===== src/rtl/lcd_write_arbiter_if.sv =====
// Bus between the LCD write arbiter and its environment: the requester
// side (req / data / strobe / done / grant) plus the single SPI LCD writer
// (data / en_write / wr_done).  The arbiter is the slave; the requesters
// together with the writer form the master side.
interface lcd_write_arbiter_if #(
  parameter int NUM_REQ = 3
);
  logic [NUM_REQ-1:0]   req;
  logic [9*NUM_REQ-1:0] req_data;
  logic [NUM_REQ-1:0]   req_en_write;
  logic [NUM_REQ-1:0]   req_done;
  logic [NUM_REQ-1:0]   gnt;
  logic [8:0]           data;
  logic                 en_write;
  logic                 wr_done;

  modport master (
    output req, req_data, req_en_write, wr_done,
    input  req_done, gnt, data, en_write
  );

  modport slave (
    input  req, req_data, req_en_write, wr_done,
    output req_done, gnt, data, en_write
  );
endinterface


===== src/rtl/lcd_write_arbiter.sv =====
// Shares one SPI LCD writer (9-bit word, bit8 = D/C) between NUM_REQ
// requesters.  Port 0 (panel init) is the only eligible port until
// init_done; afterwards grants rotate round-robin.  A grant is held for a
// whole burst until the owner drops req.  A wr_done watchdog keeps a stuck
// writer from hanging the owner, and sticky flags record protocol misuse.
module lcd_write_arbiter #(
  parameter int NUM_REQ     = 3,
  parameter int TIMEOUT_CYC = 4096,
  parameter int CNT_W       = 13
) (
  input  logic                sys_clk,
  input  logic                sys_rst_n,
  input  logic                init_done,
  lcd_write_arbiter_if.slave  bus,
  output logic                timeout_err,
  output logic                proto_err
);

  localparam int                 IDX_W   = (NUM_REQ > 1) ? $clog2(NUM_REQ) : 1;
  localparam logic [IDX_W-1:0]   PTR_RST = IDX_W'(NUM_REQ - 1);
  localparam logic [CNT_W-1:0]   WD_LAST = CNT_W'(TIMEOUT_CYC - 1);

  typedef enum logic [1:0] {
    IDLE,
    OWNED,
    BUSY
  } state_t;

  state_t             state;
  logic [IDX_W-1:0]   ptr;        // last winner; equals the owner while granted
  logic [NUM_REQ-1:0] gnt_q;
  logic [8:0]         data_q;
  logic               en_write_q;
  logic [CNT_W-1:0]   wd_cnt;

  logic [NUM_REQ-1:0] eligible;
  logic [IDX_W-1:0]   win_idx;
  logic               win_found;
  int                 cand;
  logic [8:0]         owner_word;
  logic               owner_req;
  logic               owner_strobe;
  logic               stray_strobe;
  logic               busy_end;

  // Round-robin search upward from ptr+1; the nearest set bit wins.
  // NOTE: every always_comb output gets a default before any branch or loop,
  // otherwise a path that skips the assignment infers a latch.
  always_comb begin
    eligible  = bus.req & (init_done ? {NUM_REQ{1'b1}} : NUM_REQ'(1));
    win_idx   = ptr;
    win_found = 1'b0;
    cand      = 0;
    for (int k = NUM_REQ; k >= 1; k--) begin
      cand = (int'(ptr) + k) % NUM_REQ;
      if (eligible[cand]) begin
        win_idx   = IDX_W'(cand);
        win_found = 1'b1;
      end
    end
  end

  // Owner-side view of the request bus and the completion condition.
  always_comb begin
    owner_word   = bus.req_data[9*ptr +: 9];
    owner_req    = bus.req[ptr];
    owner_strobe = bus.req_en_write[ptr];
    stray_strobe = |(bus.req_en_write & ~gnt_q);
    busy_end     = (state == BUSY) && (bus.wr_done || (wd_cnt == WD_LAST));
  end

  // Completion is routed straight through so the owner sees it in the
  // same cycle as wr_done (or the watchdog expiry).
  assign bus.req_done = gnt_q & {NUM_REQ{busy_end}};
  assign bus.gnt      = gnt_q;
  assign bus.data     = data_q;
  assign bus.en_write = en_write_q;

  // Arbitration FSM, writer strobe, watchdog and sticky error flags.
  // NOTE: state is updated with non-blocking assignments so every register
  // samples pre-edge values regardless of statement order.
  always_ff @(posedge sys_clk or negedge sys_rst_n) begin
    if (!sys_rst_n) begin
      state       <= IDLE;
      ptr         <= PTR_RST;
      gnt_q       <= '0;
      data_q      <= '0;
      en_write_q  <= 1'b0;
      wd_cnt      <= '0;
      timeout_err <= 1'b0;
      proto_err   <= 1'b0;
    end else begin
      en_write_q <= 1'b0;

      // Strobes from non-owners, strobes while a word is in flight and
      // completions nobody is waiting for are dropped and flagged.
      if (stray_strobe ||
          ((state == BUSY) && owner_strobe) ||
          ((state != BUSY) && bus.wr_done)) begin
        proto_err <= 1'b1;
      end

      unique case (state)
        IDLE: begin
          if (win_found) begin
            gnt_q <= NUM_REQ'(1) << win_idx;
            ptr   <= win_idx;
            state <= OWNED;
          end
        end
        OWNED: begin
          // A strobe is honoured even if req drops in the same cycle.
          if (owner_strobe) begin
            data_q     <= owner_word;
            en_write_q <= 1'b1;
            wd_cnt     <= '0;
            state      <= BUSY;
          end else if (!owner_req) begin
            gnt_q <= '0;
            state <= IDLE;
          end
        end
        BUSY: begin
          // wr_done wins over a simultaneous watchdog expiry.
          if (bus.wr_done) begin
            state <= OWNED;
          end else if (wd_cnt == WD_LAST) begin
            timeout_err <= 1'b1;
            state       <= OWNED;
          end else begin
            wd_cnt <= wd_cnt + 1'b1;
          end
        end
        default: state <= IDLE;
      endcase
    end
  end

endmodule


===== src/flat_wrapper.sv =====
// flat-port wrapper written by rule: the top's interface ports become plain ports
module lcd_write_arbiter_flat 
#(
  parameter int NUM_REQ     = 3,
  parameter int TIMEOUT_CYC = 4096,
  parameter int CNT_W       = 13
)
  (sys_clk, sys_rst_n, init_done, timeout_err, proto_err, bus_req, bus_req_data, bus_req_en_write, bus_wr_done, bus_req_done, bus_gnt, bus_data, bus_en_write);
  lcd_write_arbiter_if #(.NUM_REQ(NUM_REQ)) bus_i ();
  input  logic sys_clk;
  input  logic sys_rst_n;
  input  logic init_done;
  output logic timeout_err;
  output logic proto_err;
  input wire logic [$bits(bus_i.req)-1:0] bus_req;
  input wire logic [$bits(bus_i.req_data)-1:0] bus_req_data;
  input wire logic [$bits(bus_i.req_en_write)-1:0] bus_req_en_write;
  input wire logic [$bits(bus_i.wr_done)-1:0] bus_wr_done;
  output wire logic [$bits(bus_i.req_done)-1:0] bus_req_done;
  output wire logic [$bits(bus_i.gnt)-1:0] bus_gnt;
  output wire logic [$bits(bus_i.data)-1:0] bus_data;
  output wire logic [$bits(bus_i.en_write)-1:0] bus_en_write;
  assign bus_i.req = bus_req;
  assign bus_i.req_data = bus_req_data;
  assign bus_i.req_en_write = bus_req_en_write;
  assign bus_i.wr_done = bus_wr_done;
  assign bus_req_done = bus_i.req_done;
  assign bus_gnt = bus_i.gnt;
  assign bus_data = bus_i.data;
  assign bus_en_write = bus_i.en_write;
  lcd_write_arbiter #(.NUM_REQ(NUM_REQ), .TIMEOUT_CYC(TIMEOUT_CYC), .CNT_W(CNT_W)) u_core (.sys_clk(sys_clk), .sys_rst_n(sys_rst_n), .init_done(init_done), .bus(bus_i), .timeout_err(timeout_err), .proto_err(proto_err));
endmodule

===== config.mk =====
export PLATFORM = ihp-sg13g2
export DESIGN_NAME = lcd_write_arbiter_flat
export DESIGN_NICKNAME = d
export VERILOG_FILES = /design/src/rtl/lcd_write_arbiter_if.sv /design/src/rtl/lcd_write_arbiter.sv /design/src/flat_wrapper.sv
export SDC_FILE = /design/constraint.sdc
export NUM_CORES = 1
export LEC_CHECK = 0
export ABC_AREA = 1
export BUFFER_PORTS_ARGS = -buffer_cell sg13g2_buf_2
export CORE_ASPECT_RATIO = 0.9
export CORE_MARGIN = 24
export CORE_UTILIZATION = 48
export CTS_BUF_LIST = sg13g2_buf_16
export CTS_CLUSTER_DIAMETER = 200
export DETAILED_ROUTE_END_ITERATION = 10
export MAX_ROUTING_LAYER = Metal4
export PLACE_DENSITY = 0.77
export SLEW_MARGIN = 20
export SYNTH_ARGS = -nofsm -noshare
export SYNTH_HDL_FRONTEND = slang
export SYNTH_SLANG_ARGS = --single-unit

===== constraint.sdc =====
create_clock -name sys_clk -period 1.3 [get_ports sys_clk]
set_input_delay 0.195 -clock sys_clk [delete_from_list [all_inputs] [get_ports sys_clk]]
set_output_delay 0.195 -clock sys_clk [all_outputs]
set_load 0.01 [all_outputs]

==> flow_metrics.env, run 1 <==
export IMPL_cts_buffer_depth=2
export IMPL_grt_max_degree=9
export IMPL_wire_per_inst_um=21.9
export IMPL_yosysMostFrequentCell="nand2_1"
export IMPL_status="finished, violations left"
export IMPL_area_growth_pct=40.5
export IMPL_taps=0
export IMPL_yosysWarnings=1
export IMPL_fill_cells=330
export IMPL_grt_pass1_wl_mm=11.9
export IMPL_final_cell_area_sq_mm=0.00470
export IMPL_drt_iter0_markers=82
export IMPL_cp_required_ns=1.11
export IMPL_worst_slack_ns=-0.309
export IMPL_hold_path_class="input port to asynchronous set/reset pin"
export IMPL_grt_pass1_vias=1959
export IMPL_grt_util_all_layers_pct=8.69
export IMPL_gp_congestion=0.649
export IMPL_h_tree_depth=3
export IMPL_cpPeakStageDelay_ns=0.20
export IMPL_fin_hold_ws_ns=0.257
export IMPL_n_antenna_cell=0
export IMPL_syn_area_per_cell_sq_um=13.8
export IMPL_synth_top_cell_area_share_pct=46.8
export IMPL_min_period_over_period_pct=124
export IMPL_hold_violations=0
export IMPL_cap_violations=0
export IMPL_insertion_delay_ns=0.16
export IMPL_finalSetupViolations=18
export IMPL_arrival_ns=1.41
export IMPL_die_h_um=127
export IMPL_clk_pin_slew_worst_paths_ns=0.02
export IMPL_hpwl_mm=6.18
export IMPL_antenna_found_initial=0
export IMPL_viasPerCell=5.51
export IMPL_synth_common_cells="nand2_1, dfrbpq_1, nor2_1, inv_1, o21ai_1"
export IMPL_die_area_sq_mm=0.0173
export IMPL_path_max_fanout=3
export IMPL_worst_pin_slew_ns=0.244
export IMPL_synth_flop_cell="dfrbpq_1"
export IMPL_drc_errors=0
export IMPL_synth_net_count=279
export IMPL_start_util_pct=50.4
export IMPL_wl_mm=7.72
export IMPL_slew_viol_final=0
export IMPL_cts_hold_buf=0
export IMPL_violations="setup timing"
export IMPL_ys_ff_latch=32
export IMPL_grt_remaining_overflow=0
export IMPL_final_nets=384
export IMPL_fmax_ghz=0.622
export IMPL_core_sq_mm=0.00664
export IMPL_synth_area_leaders="dfrbpq_1, nand2_1, nor2_1, o21ai_1, mux2_1"
export IMPL_crit_path_start_kind="flip-flop"
export IMPL_synth_cell_types=20
export IMPL_die_width_um=136
export IMPL_ant_nets=0
export IMPL_dp_cells=327
export IMPL_syn_area_sq_mm=0.00335
export IMPL_clock_skew_ns=0.00379
export IMPL_syn_instance_count=242
export IMPL_leakage_nw=155
export IMPL_fin_cells=352
export IMPL_clock_sinks=32
export IMPL_crit_type="flip-flop to output pin"
export IMPL_vias=1939
export IMPL_wl_metal2_mm=4.31
export IMPL_yosysSeqAreaShare_pct=46.8
export IMPL_vdd_ir_drop_max_v=0.00636
export IMPL_relSlewSlack_pct=90.3
export IMPL_total_power_mw=4.39
export IMPL_rows=20
export IMPL_io_pins=55
export IMPL_rr_worst_depth=12
export IMPL_rsz0062_at_grt="yes"
export IMPL_cts_root_buf="buf_16"
export IMPL_period_needed_ns=1.61
export IMPL_layout_drive_gt1_share_pct=27.8
export IMPL_drt_pass1_iter_count=4
export IMPL_synth_top_area_cell="dfrbpq_1"
export IMPL_cpMaxStageDelayCell="nand4_1"
export IMPL_drv_fanout=0
export IMPL_numCtsBuffers=9
export IMPL_tritoncts="built"
export IMPL_dr_wl_metal4_um=133
export IMPL_port_buffer_count=54
export IMPL_highest_layer="Metal4"
export IMPL_worstSetupEndpointType="output pin"
export IMPL_powerDensity_mw_per_mm2=934
export IMPL_crit_chain="nand3_1, nor3_2, nand4_1, nor3_2, nand4_1, inv_1, o21ai_1, nor2_1, buf_2"
export IMPL_place_area_sq_mm=0.00409
export IMPL_routed_wl_metal3_mm=3.27
==> path summary, 6_finish.rpt <==
kind                                     from                  to  slack, ns
min                                 sys_rst_n    u_core.wd_cnt[7]       0.26
min in group sys_clk         bus_req_data[25]  u_core.bus.data[7]       0.26
max in group asynchronous           sys_rst_n   u_core.bus.gnt[2]       0.73
max                          u_core.wd_cnt[0]     bus_req_done[2]      -0.31
min reg2reg                u_core.timeout_err  u_core.timeout_err       0.28
max reg2reg                  u_core.wd_cnt[0]   u_core.wd_cnt[12]      -0.23
==> layout make-up <==
type                            count  area, sq um  share of cell area [%]
Clock buffer                        9          408                    8.68
Multi-Input combinational cell    175         1640                    34.8
Inverter                           26          143                    3.05
Timing Repair Buffer              103          904                    19.2
Clock inverter                      7         38.1                   0.810
Sequential cell                    32         1570                    33.4
==> placed cells by master, fill, tap and decap left out, drive strengths merged <==
cell type  synthesis  layout
dfrbpq            32      32
nand4              5       5
a21o               2       2
nand3             18      18
nor2b              1       1
mux2               9       9
o21ai             19      19
and2               1       1
a21oi              6       6
nor2              32      32
buf                9     112
nand2b             2       2
nor3              13      13
nand2             57      57
inv               26      33
a22oi             10      10
==> stage by stage <==
| step | TNS [ns] | setup slack, ns | utilization, % |
|---|---|---|---|
| 6_report | -4.18 | -0.309 | 70.8 |
| 5_1_grt | -5.88 | -0.441 | 70.8 |
| 4_1_cts | -2.31 | -0.287 | 68.4 |
| 3_5_place_dp | -1.79 | -0.118 | 61.5 |
| 3_3_place_gp | 0 | 0.00909 | 61.5 |
| 2_1_floorplan | -1.65 | -0.118 | - |
==> registers in the layout, summed over array words and instances (netlist names) <==
name                 count
u_core.bus.data          9
u_core.bus.en_write      1
u_core.bus.gnt           3
u_core.proto_err         1
u_core.ptr               2
u_core.state             2
u_core.timeout_err       1
u_core.wd_cnt           13
==> critical path, delay by kind of cell, from the launching register on <==
family          cells  cell delay (ns)
compound gates      1             0.11
buf+inv             2             0.19
simple gates        6             0.77
flops               1             0.18
==> what timing repair did <==
item                       4_1_cts  5_1_grt
setup buffers                    1        8
setup endpoints to repair       18       31
gates resized for setup          1       25
pin swaps                        0        4
==> routing by layer <==
metal | global-route usage (%) | vias up
Metal4 | 0 | 0
Metal2 | 16.1 | 866
Metal5 | - | -
Metal3 | 9.70 | 29
Metal1 | - | 1044
==> power by group <==
part,internal [mW],total [mW],switching (mW)
combinational,0.538,1.23,0.696
sequential,1.68,1.77,0.0929
clock,1.02,1.39,0.366
total,3.23,4.39,1.16
==> logic make-up after synthesis <==
kind of cell / synth area share, %
and+or+nand+nor: 31.1
AOI/OAI and AO/OA: 10.8
buffers and inverters: 6.45
DFF: 46.8
muxes: 4.88
Power figures use the tool's default switching activity.
==> inputs of run 2 (changes only) <==
--- a/config.mk
+++ b/config.mk
@@ -9,12 +9,12 @@
 export BUFFER_PORTS_ARGS = -buffer_cell sg13g2_buf_2
 export CORE_ASPECT_RATIO = 0.9
 export CORE_MARGIN = 24
-export CORE_UTILIZATION = 48
-export CTS_BUF_LIST = sg13g2_buf_16
+export CORE_UTILIZATION = 49
+export CTS_BUF_LIST = sg13g2_buf_8
 export CTS_CLUSTER_DIAMETER = 200
 export DETAILED_ROUTE_END_ITERATION = 10
 export MAX_ROUTING_LAYER = Metal4
-export PLACE_DENSITY = 0.77
+export PLACE_DENSITY = 0.79
 export SLEW_MARGIN = 20
 export SYNTH_ARGS = -nofsm -noshare
 export SYNTH_HDL_FRONTEND = slang
==> run 2 against run 1 <==
- maximum frequency is 0.21% lower
- the flow still finishes with violations (setup timing)
- sequential share of layout area up 0.29 points
- clock-buffer cell count unchanged
- register-to-register slack worse by 0.08 ns
- power shrank 12%
- clock skew decreased by 0.0011 ns
- routed wire length is 6.7% higher
- critical path type is now flip-flop to flip-flop
- utilization rose by 0.34 points
- hold slack worse by 0.010 ns
==> flow_metrics.env, run 2 (synthesis gave the netlist of run 1 again) <==
export IMPL_crit_path_start_kind="flip-flop"
export IMPL_seqPwrFrac_pct=45.7
export IMPL_clock_skew_ns=0.00272
export IMPL_clock_sinks=32
export IMPL_n_antenna_cell=0
export IMPL_crit_chain="nand3_1, nor3_2, nand4_1, nor3_2, nand4_1, inv_1, buf_1, buf_1, buf_1, buf_1, buf_1, buf_1, buf_1, a21o_1"
export IMPL_path_max_fanout=2
export IMPL_crit_type="flip-flop to flip-flop"
export IMPL_utilization_pct=71.2
export IMPL_min_period_over_period_pct=124
export IMPL_cpMaxStageDelayCell="dfrbpq_2"
export IMPL_cap_violations=0
export IMPL_drt_pass1_iter_count=4
export IMPL_worst_slack_ns=-0.312
export IMPL_final_nets=400
export IMPL_port_buffer_count=54
export IMPL_powerDensity_mw_per_mm2=829
export IMPL_layout_drive_gt1_share_pct=29.7
export IMPL_violations="setup timing"
export IMPL_grt_pass1_vias=2088
export IMPL_start_util_pct=51.0
export IMPL_combPwrFrac_pct=33.4
export IMPL_grt_util_all_layers_pct=9.24
export IMPL_relSlewSlack_pct=90.9
export IMPL_rows=20
export IMPL_insertion_delay_ns=0.17
export IMPL_cp_required_ns=1.35
export IMPL_cts_buffer_depth=2
export IMPL_viasPerCell=5.60
export IMPL_worst_pin_slew_ns=0.229
export IMPL_dp_cells=325
export IMPL_drt_iter0_markers=168
export IMPL_hold_path_class="input port to flip-flop"
export IMPL_power_switching_mw=1.12
export IMPL_grt_max_degree=9
export IMPL_final_common_cell="buf_2"
export IMPL_io_pins=55
export IMPL_fill_cells=324
export IMPL_finalSetupViolations=20
export IMPL_core_sq_mm=0.00657
export IMPL_worstSetupEndpointType="flip-flop"
export IMPL_cts_hold_buf=0
export IMPL_taps=0
export IMPL_clk_pin_slew_worst_paths_ns=0.03
export IMPL_p_int_mw=2.75
export IMPL_total_power_mw=3.88
export IMPL_die_width_um=135
export IMPL_cpPeakStageDelay_ns=0.18
export IMPL_drv_fanout=0
export IMPL_cp_common_cell="buf_1"
export IMPL_hold_violations=0
export IMPL_grt_pass1_wl_mm=12.5
export IMPL_grt_remaining_overflow=0
export IMPL_die_area_sq_mm=0.0171
export IMPL_h_tree_depth=3
export IMPL_wl_metal2_mm=4.48
export IMPL_cts_root_buf="buf_8"
export IMPL_dr_wl_metal4_um=331
export IMPL_vdd_ir_drop_max_v=0.0105
export IMPL_largest_register_ffs=13
export IMPL_vias=2055
export IMPL_regArea_sq_mm=0.00158
export IMPL_final_cell_mix="buf_2, buf_1, nand2_1"
export IMPL_multi_input_area_sq_mm=0.00167
export IMPL_arrival_ns=1.66
export IMPL_cp_top_family="simple AND/OR/NAND/NOR gates"
export IMPL_period_needed_ns=1.61
export IMPL_leakage_nw=148
export IMPL_numCtsBuffers=9
export IMPL_gp_congestion=0.653
export IMPL_fmax_ghz=0.620
export IMPL_routed_wl_metal3_mm=3.42
export IMPL_ant_nets=0
export IMPL_p_clk_share_pct=20.9
export IMPL_die_h_um=126
export IMPL_fin_cells=367
export IMPL_tritoncts="built"
export IMPL_drc_errors=0
export IMPL_wl_mm=8.23
export IMPL_largest_register="u_core.wd_cnt"
export IMPL_area_growth_pct=39.6
export IMPL_dp_worst_setup_slack_ns=-0.0746
export IMPL_status="finished, violations left"
export IMPL_wire_per_inst_um=22.4
export IMPL_rsz0062_at_grt="yes"
export IMPL_antenna_found_initial=0
export IMPL_crit_buf_inv=8
export IMPL_slew_viol_final=0
export IMPL_netSwitchingFraction_pct=28.9
export IMPL_hpwl_mm=6.04
run 2: cell count changes in the layout (fill, tap and decap cells not counted), moves of 6 or more:
cell / before / now
buf_1: 41 / 56
buf_16: 9 / 0
buf_8: 3 / 13
nand2_1: 38 / 32
nand2_2: 19 / 25
run 2: power groups by stage:
stage	Sequential [mW]	Combinational [mW]	Clock, mW
6_report	1.77	1.30	0.809
5_1_grt	1.80	1.43	0.860
4_1_cts	1.76	1.22	0.820
3_5_place_dp	1.77	1.13	0
3_3_place_gp	1.76	1.11	0
2_1_floorplan	1.79	0.661	0
run 2: final timing paths:
check | cells past startpoint | slack [ns] | end | from
worst max-delay path | 14 | -0.31 | u_core.timeout_err | u_core.wd_cnt[1]
worst min-delay path | 3 | 0.25 | u_core.proto_err | bus_wr_done
worst max register to register | 14 | -0.31 | u_core.timeout_err | u_core.wd_cnt[1]
worst min register to register | 1 | 0.28 | u_core.timeout_err | u_core.timeout_err
max in group asynchronous | 2 | 0.73 | u_core.wd_cnt[0] | sys_rst_n
min in group asynchronous | 1 | 0.27 | u_core.wd_cnt[3] | sys_rst_n
run 2: cell type report:
class,instances,area share [%]
Inverter,26,3.07
Timing Repair Buffer,119,22.2
Sequential cell,32,33.7
Multi-Input combinational cell,175,35.8
Clock buffer,9,4.54
Clock inverter,6,0.699
run 2: repair_timing:
action                     CTS  global route
setup endpoints to repair   18            32
resized for setup           24            14
pin swaps                    3            10
setup buffers               22            10
run 2: worst reg2reg max path: cells and delay by family, from the launching register on:
family | cells | stage delay (ns)
and+or+nand+nor | 5 | 0.66
buffers and inverters | 8 | 0.57
DFF | 1 | 0.18
AOI/OAI and AO/OA | 1 | 0.09
run 2: per-layer routing:
metal | share of wire (%) | track usage [%]
Metal4 | 4.0 | 0
Metal3 | 42 | 10.2
Metal2 | 54 | 17.3
Metal5 | 0 | -
run 2: metrics by stage:
step / TNS [ns] / area (sq um) / hold WS, ns
final: -3.57 / 4670 / 0.247
after global routing: -5.90 / 4670 / 0.239
after CTS: -1.75 / 4560 / 0.235
after detailed placement: -0.909 / 4080 / 0.276
after global placement: 0 / 4080 / 0.274
after floorplan: -1.65 / 3360 / 0.287
==> inputs of run 3 (changes only) <==
--- a/config.mk
+++ b/config.mk
@@ -15,6 +15,7 @@
 export DETAILED_ROUTE_END_ITERATION = 10
 export MAX_ROUTING_LAYER = Metal4
 export PLACE_DENSITY = 0.79
+export REMOVE_ABC_BUFFERS = 1
 export SLEW_MARGIN = 20
 export SYNTH_ARGS = -nofsm -noshare
 export SYNTH_HDL_FRONTEND = slang
==> run 3 against run 2 <==
- the flow still finishes with violations (setup timing)
- design area down 3.6%
- combinational power about the same
- utilization down 2.5 points
- non-clock buffer count down 18
- clock-buffer cell count unchanged
- routed wire length down 9.0%
- cell count down 6.5%
- via count down 5.9%
- critical path depth down 5
- critical path type is now flip-flop to output pin
==> flow_metrics.env, run 3 (synthesis gave the netlist of run 1 again) <==
export IMPL_status="finished, violations left"
export IMPL_violations="setup timing"
export IMPL_grt_util_all_layers_pct=8.29
export IMPL_final_cell_mix="buf_2, buf_1, nor2_1"
export IMPL_path_max_fanout=3
export IMPL_die_h_um=126
export IMPL_area_growth_pct=34.6
export IMPL_gp_congestion=0.649
export IMPL_period_needed_ns=1.51
export IMPL_combPwrFrac_pct=33.5
export IMPL_finalSetupViolations=18
export IMPL_worstSetupEndpointType="output pin"
export IMPL_final_common_cell="buf_2"
export IMPL_drt_pass1_iter_count=4
export IMPL_min_to="u_core.bus.data[3]"
export IMPL_layout_drive_gt1_share_pct=31.2
export IMPL_crit_chain="nand3_1, nor3_2, nand4_1, nor3_2, nand4_1, inv_1, o21ai_1, nor2_1, buf_2"
export IMPL_p_clk_share_pct=20.1
export IMPL_ant_nets=0
export IMPL_rows=20
export IMPL_clk_pin_slew_worst_paths_ns=0.02
export IMPL_hpwl_mm=5.84
export IMPL_wire_per_inst_um=21.8
export IMPL_cts_root_buf="buf_8"
export IMPL_crit_type="flip-flop to output pin"
export IMPL_hold_path_class="input port to flip-flop"
export IMPL_p_int_mw=2.75
export IMPL_final_cell_area_sq_mm=0.00451
export IMPL_powerDensity_mw_per_mm2=845
export IMPL_insertion_delay_ns=0.17
export IMPL_final_nets=382
export IMPL_hp_start="bus_req_data[21]"
export IMPL_fmax_ghz=0.661
export IMPL_seqPwrFrac_pct=46.3
export IMPL_grt_max_degree=9
export IMPL_vias=1933
export IMPL_hold_violations=0
export IMPL_reg2reg_slack_ns=-0.15
export IMPL_arrival_ns=1.32
export IMPL_power_switching_mw=1.05
export IMPL_place_area_sq_mm=0.00406
export IMPL_n_antenna_cell=0
export IMPL_utilization_pct=68.6
export IMPL_netSwitchingFraction_pct=27.7
export IMPL_clock_sinks=32
export IMPL_rr_worst_depth=12
export IMPL_drt_iter0_markers=98
export IMPL_worst_slack_ns=-0.213
export IMPL_largest_register="u_core.wd_cnt"
export IMPL_rsz0062_at_grt="yes"
export IMPL_taps=0
export IMPL_cap_violations=0
export IMPL_crit_path_start_kind="flip-flop"
export IMPL_relSlewSlack_pct=90.9
export IMPL_port_buffer_count=54
export IMPL_vdd_ir_drop_max_v=0.00696
export IMPL_tritoncts="built"
export IMPL_dp_cells=324
export IMPL_die_width_um=135
export IMPL_die_area_sq_mm=0.0171
export IMPL_reg2reg_to="u_core.wd_cnt[8]"
export IMPL_drc_errors=0
export IMPL_cpMaxStageDelayCell="dfrbpq_1"
export IMPL_slew_viol_final=0
export IMPL_cts_buffer_depth=2
export IMPL_dp_worst_setup_slack_ns=-0.0252
export IMPL_min_path_cells=3
export IMPL_grt_pass1_vias=1928
export IMPL_cpPeakStageDelay_ns=0.19
export IMPL_cp_required_ns=1.11
export IMPL_io_pins=55
export IMPL_antenna_found_initial=0
export IMPL_grt_pass1_wl_mm=11.5
export IMPL_viasPerCell=5.64
export IMPL_core_sq_mm=0.00657
export IMPL_clock_skew_ns=0.00280
export IMPL_leakage_nw=158
export IMPL_start_util_pct=51.0
export IMPL_fin_cells=343
export IMPL_r2r_start="u_core.wd_cnt[2]"
export IMPL_drv_fanout=0
export IMPL_h_tree_depth=3
export IMPL_wl_mm=7.49
export IMPL_worst_pin_slew_ns=0.227
export IMPL_min_period_over_period_pct=116
export IMPL_numCtsBuffers=9
export IMPL_largest_register_ffs=13
export IMPL_grt_remaining_overflow=0
## run 3: cell types whose count changed in the layout (fill, tap and decap cells not counted), sizes merged
cell  change
inv       -6
buf      -18
## run 3: area by class of cell
| type | instances | area (sq um) |
|---|---|---|
| clock buffers | 9 | 212 |
| fillers | 327 | 2060 |
| inverters | 26 | 142 |
| multi-input cells | 175 | 1670 |
| flip-flops and latches | 32 | 1570 |
| repair buffers | 101 | 907 |
## run 3: stage by stage
stage / total power, mW / TNS (ns) / hold slack [ns]
after floorplan: 2.39 / -11.52 / 0.287
after global placement: 2.87 / 0 / 0.275
after detailed placement: 2.89 / -0.171 / 0.277
after CTS: 3.76 / -1.52 / 0.243
after global routing: 4.02 / -5.27 / 0.246
final: 3.81 / -2.64 / 0.251
## run 3: power by group through the flow
stage / clock network (mW) / registers [mW] / logic, mW
after floorplan: 0 / 1.82 / 0.564
after global placement: 0 / 1.77 / 1.10
after detailed placement: 0 / 1.77 / 1.11
after CTS: 0.780 / 1.76 / 1.21
after global routing: 0.824 / 1.79 / 1.41
final: 0.767 / 1.76 / 1.28
## run 3: per-layer routing
metal / vias up / part of all wire, % / wire length [um] / global-route usage [%]
Metal5: - / 0 / 0 / -
Metal4: 0 / 2.7 / 202 / 0
Metal3: 45 / 43 / 3240 / 9.32
Metal2: 856 / 54 / 4050 / 15.3
Metal1: 1032 / - / - / -
## run 3: worst max-delay path: cells and delay by family (launching register included)
family | cells | cell delay [ns]
AO/OA/AOI/OAI | 1 | 0.11
buffers and inverters | 2 | 0.18
flip-flops | 1 | 0.19
AND/OR/NAND/NOR | 6 | 0.69
## run 3: how the worst max path moves through the flow
stage | cells past startpoint | to | start
floorplan | 7 | u_core.wd_cnt[12] | u_core.ptr[0]
global placement | 9 | bus_req_done[1] | u_core.wd_cnt[2]
detailed placement | 11 | u_core.wd_cnt[12] | u_core.wd_cnt[2]
CTS | 9 | bus_req_done[2] | u_core.wd_cnt[0]
global route | 9 | bus_req_done[1] | u_core.wd_cnt[0]
finish | 9 | bus_req_done[1] | u_core.wd_cnt[2]
## run 3: timing repair
action	CTS	global route
pin swaps	0	5
gates resized for setup	21	16
endpoints found under the setup margin	16	31
hold buffers	0	0
setup buffers	2	8
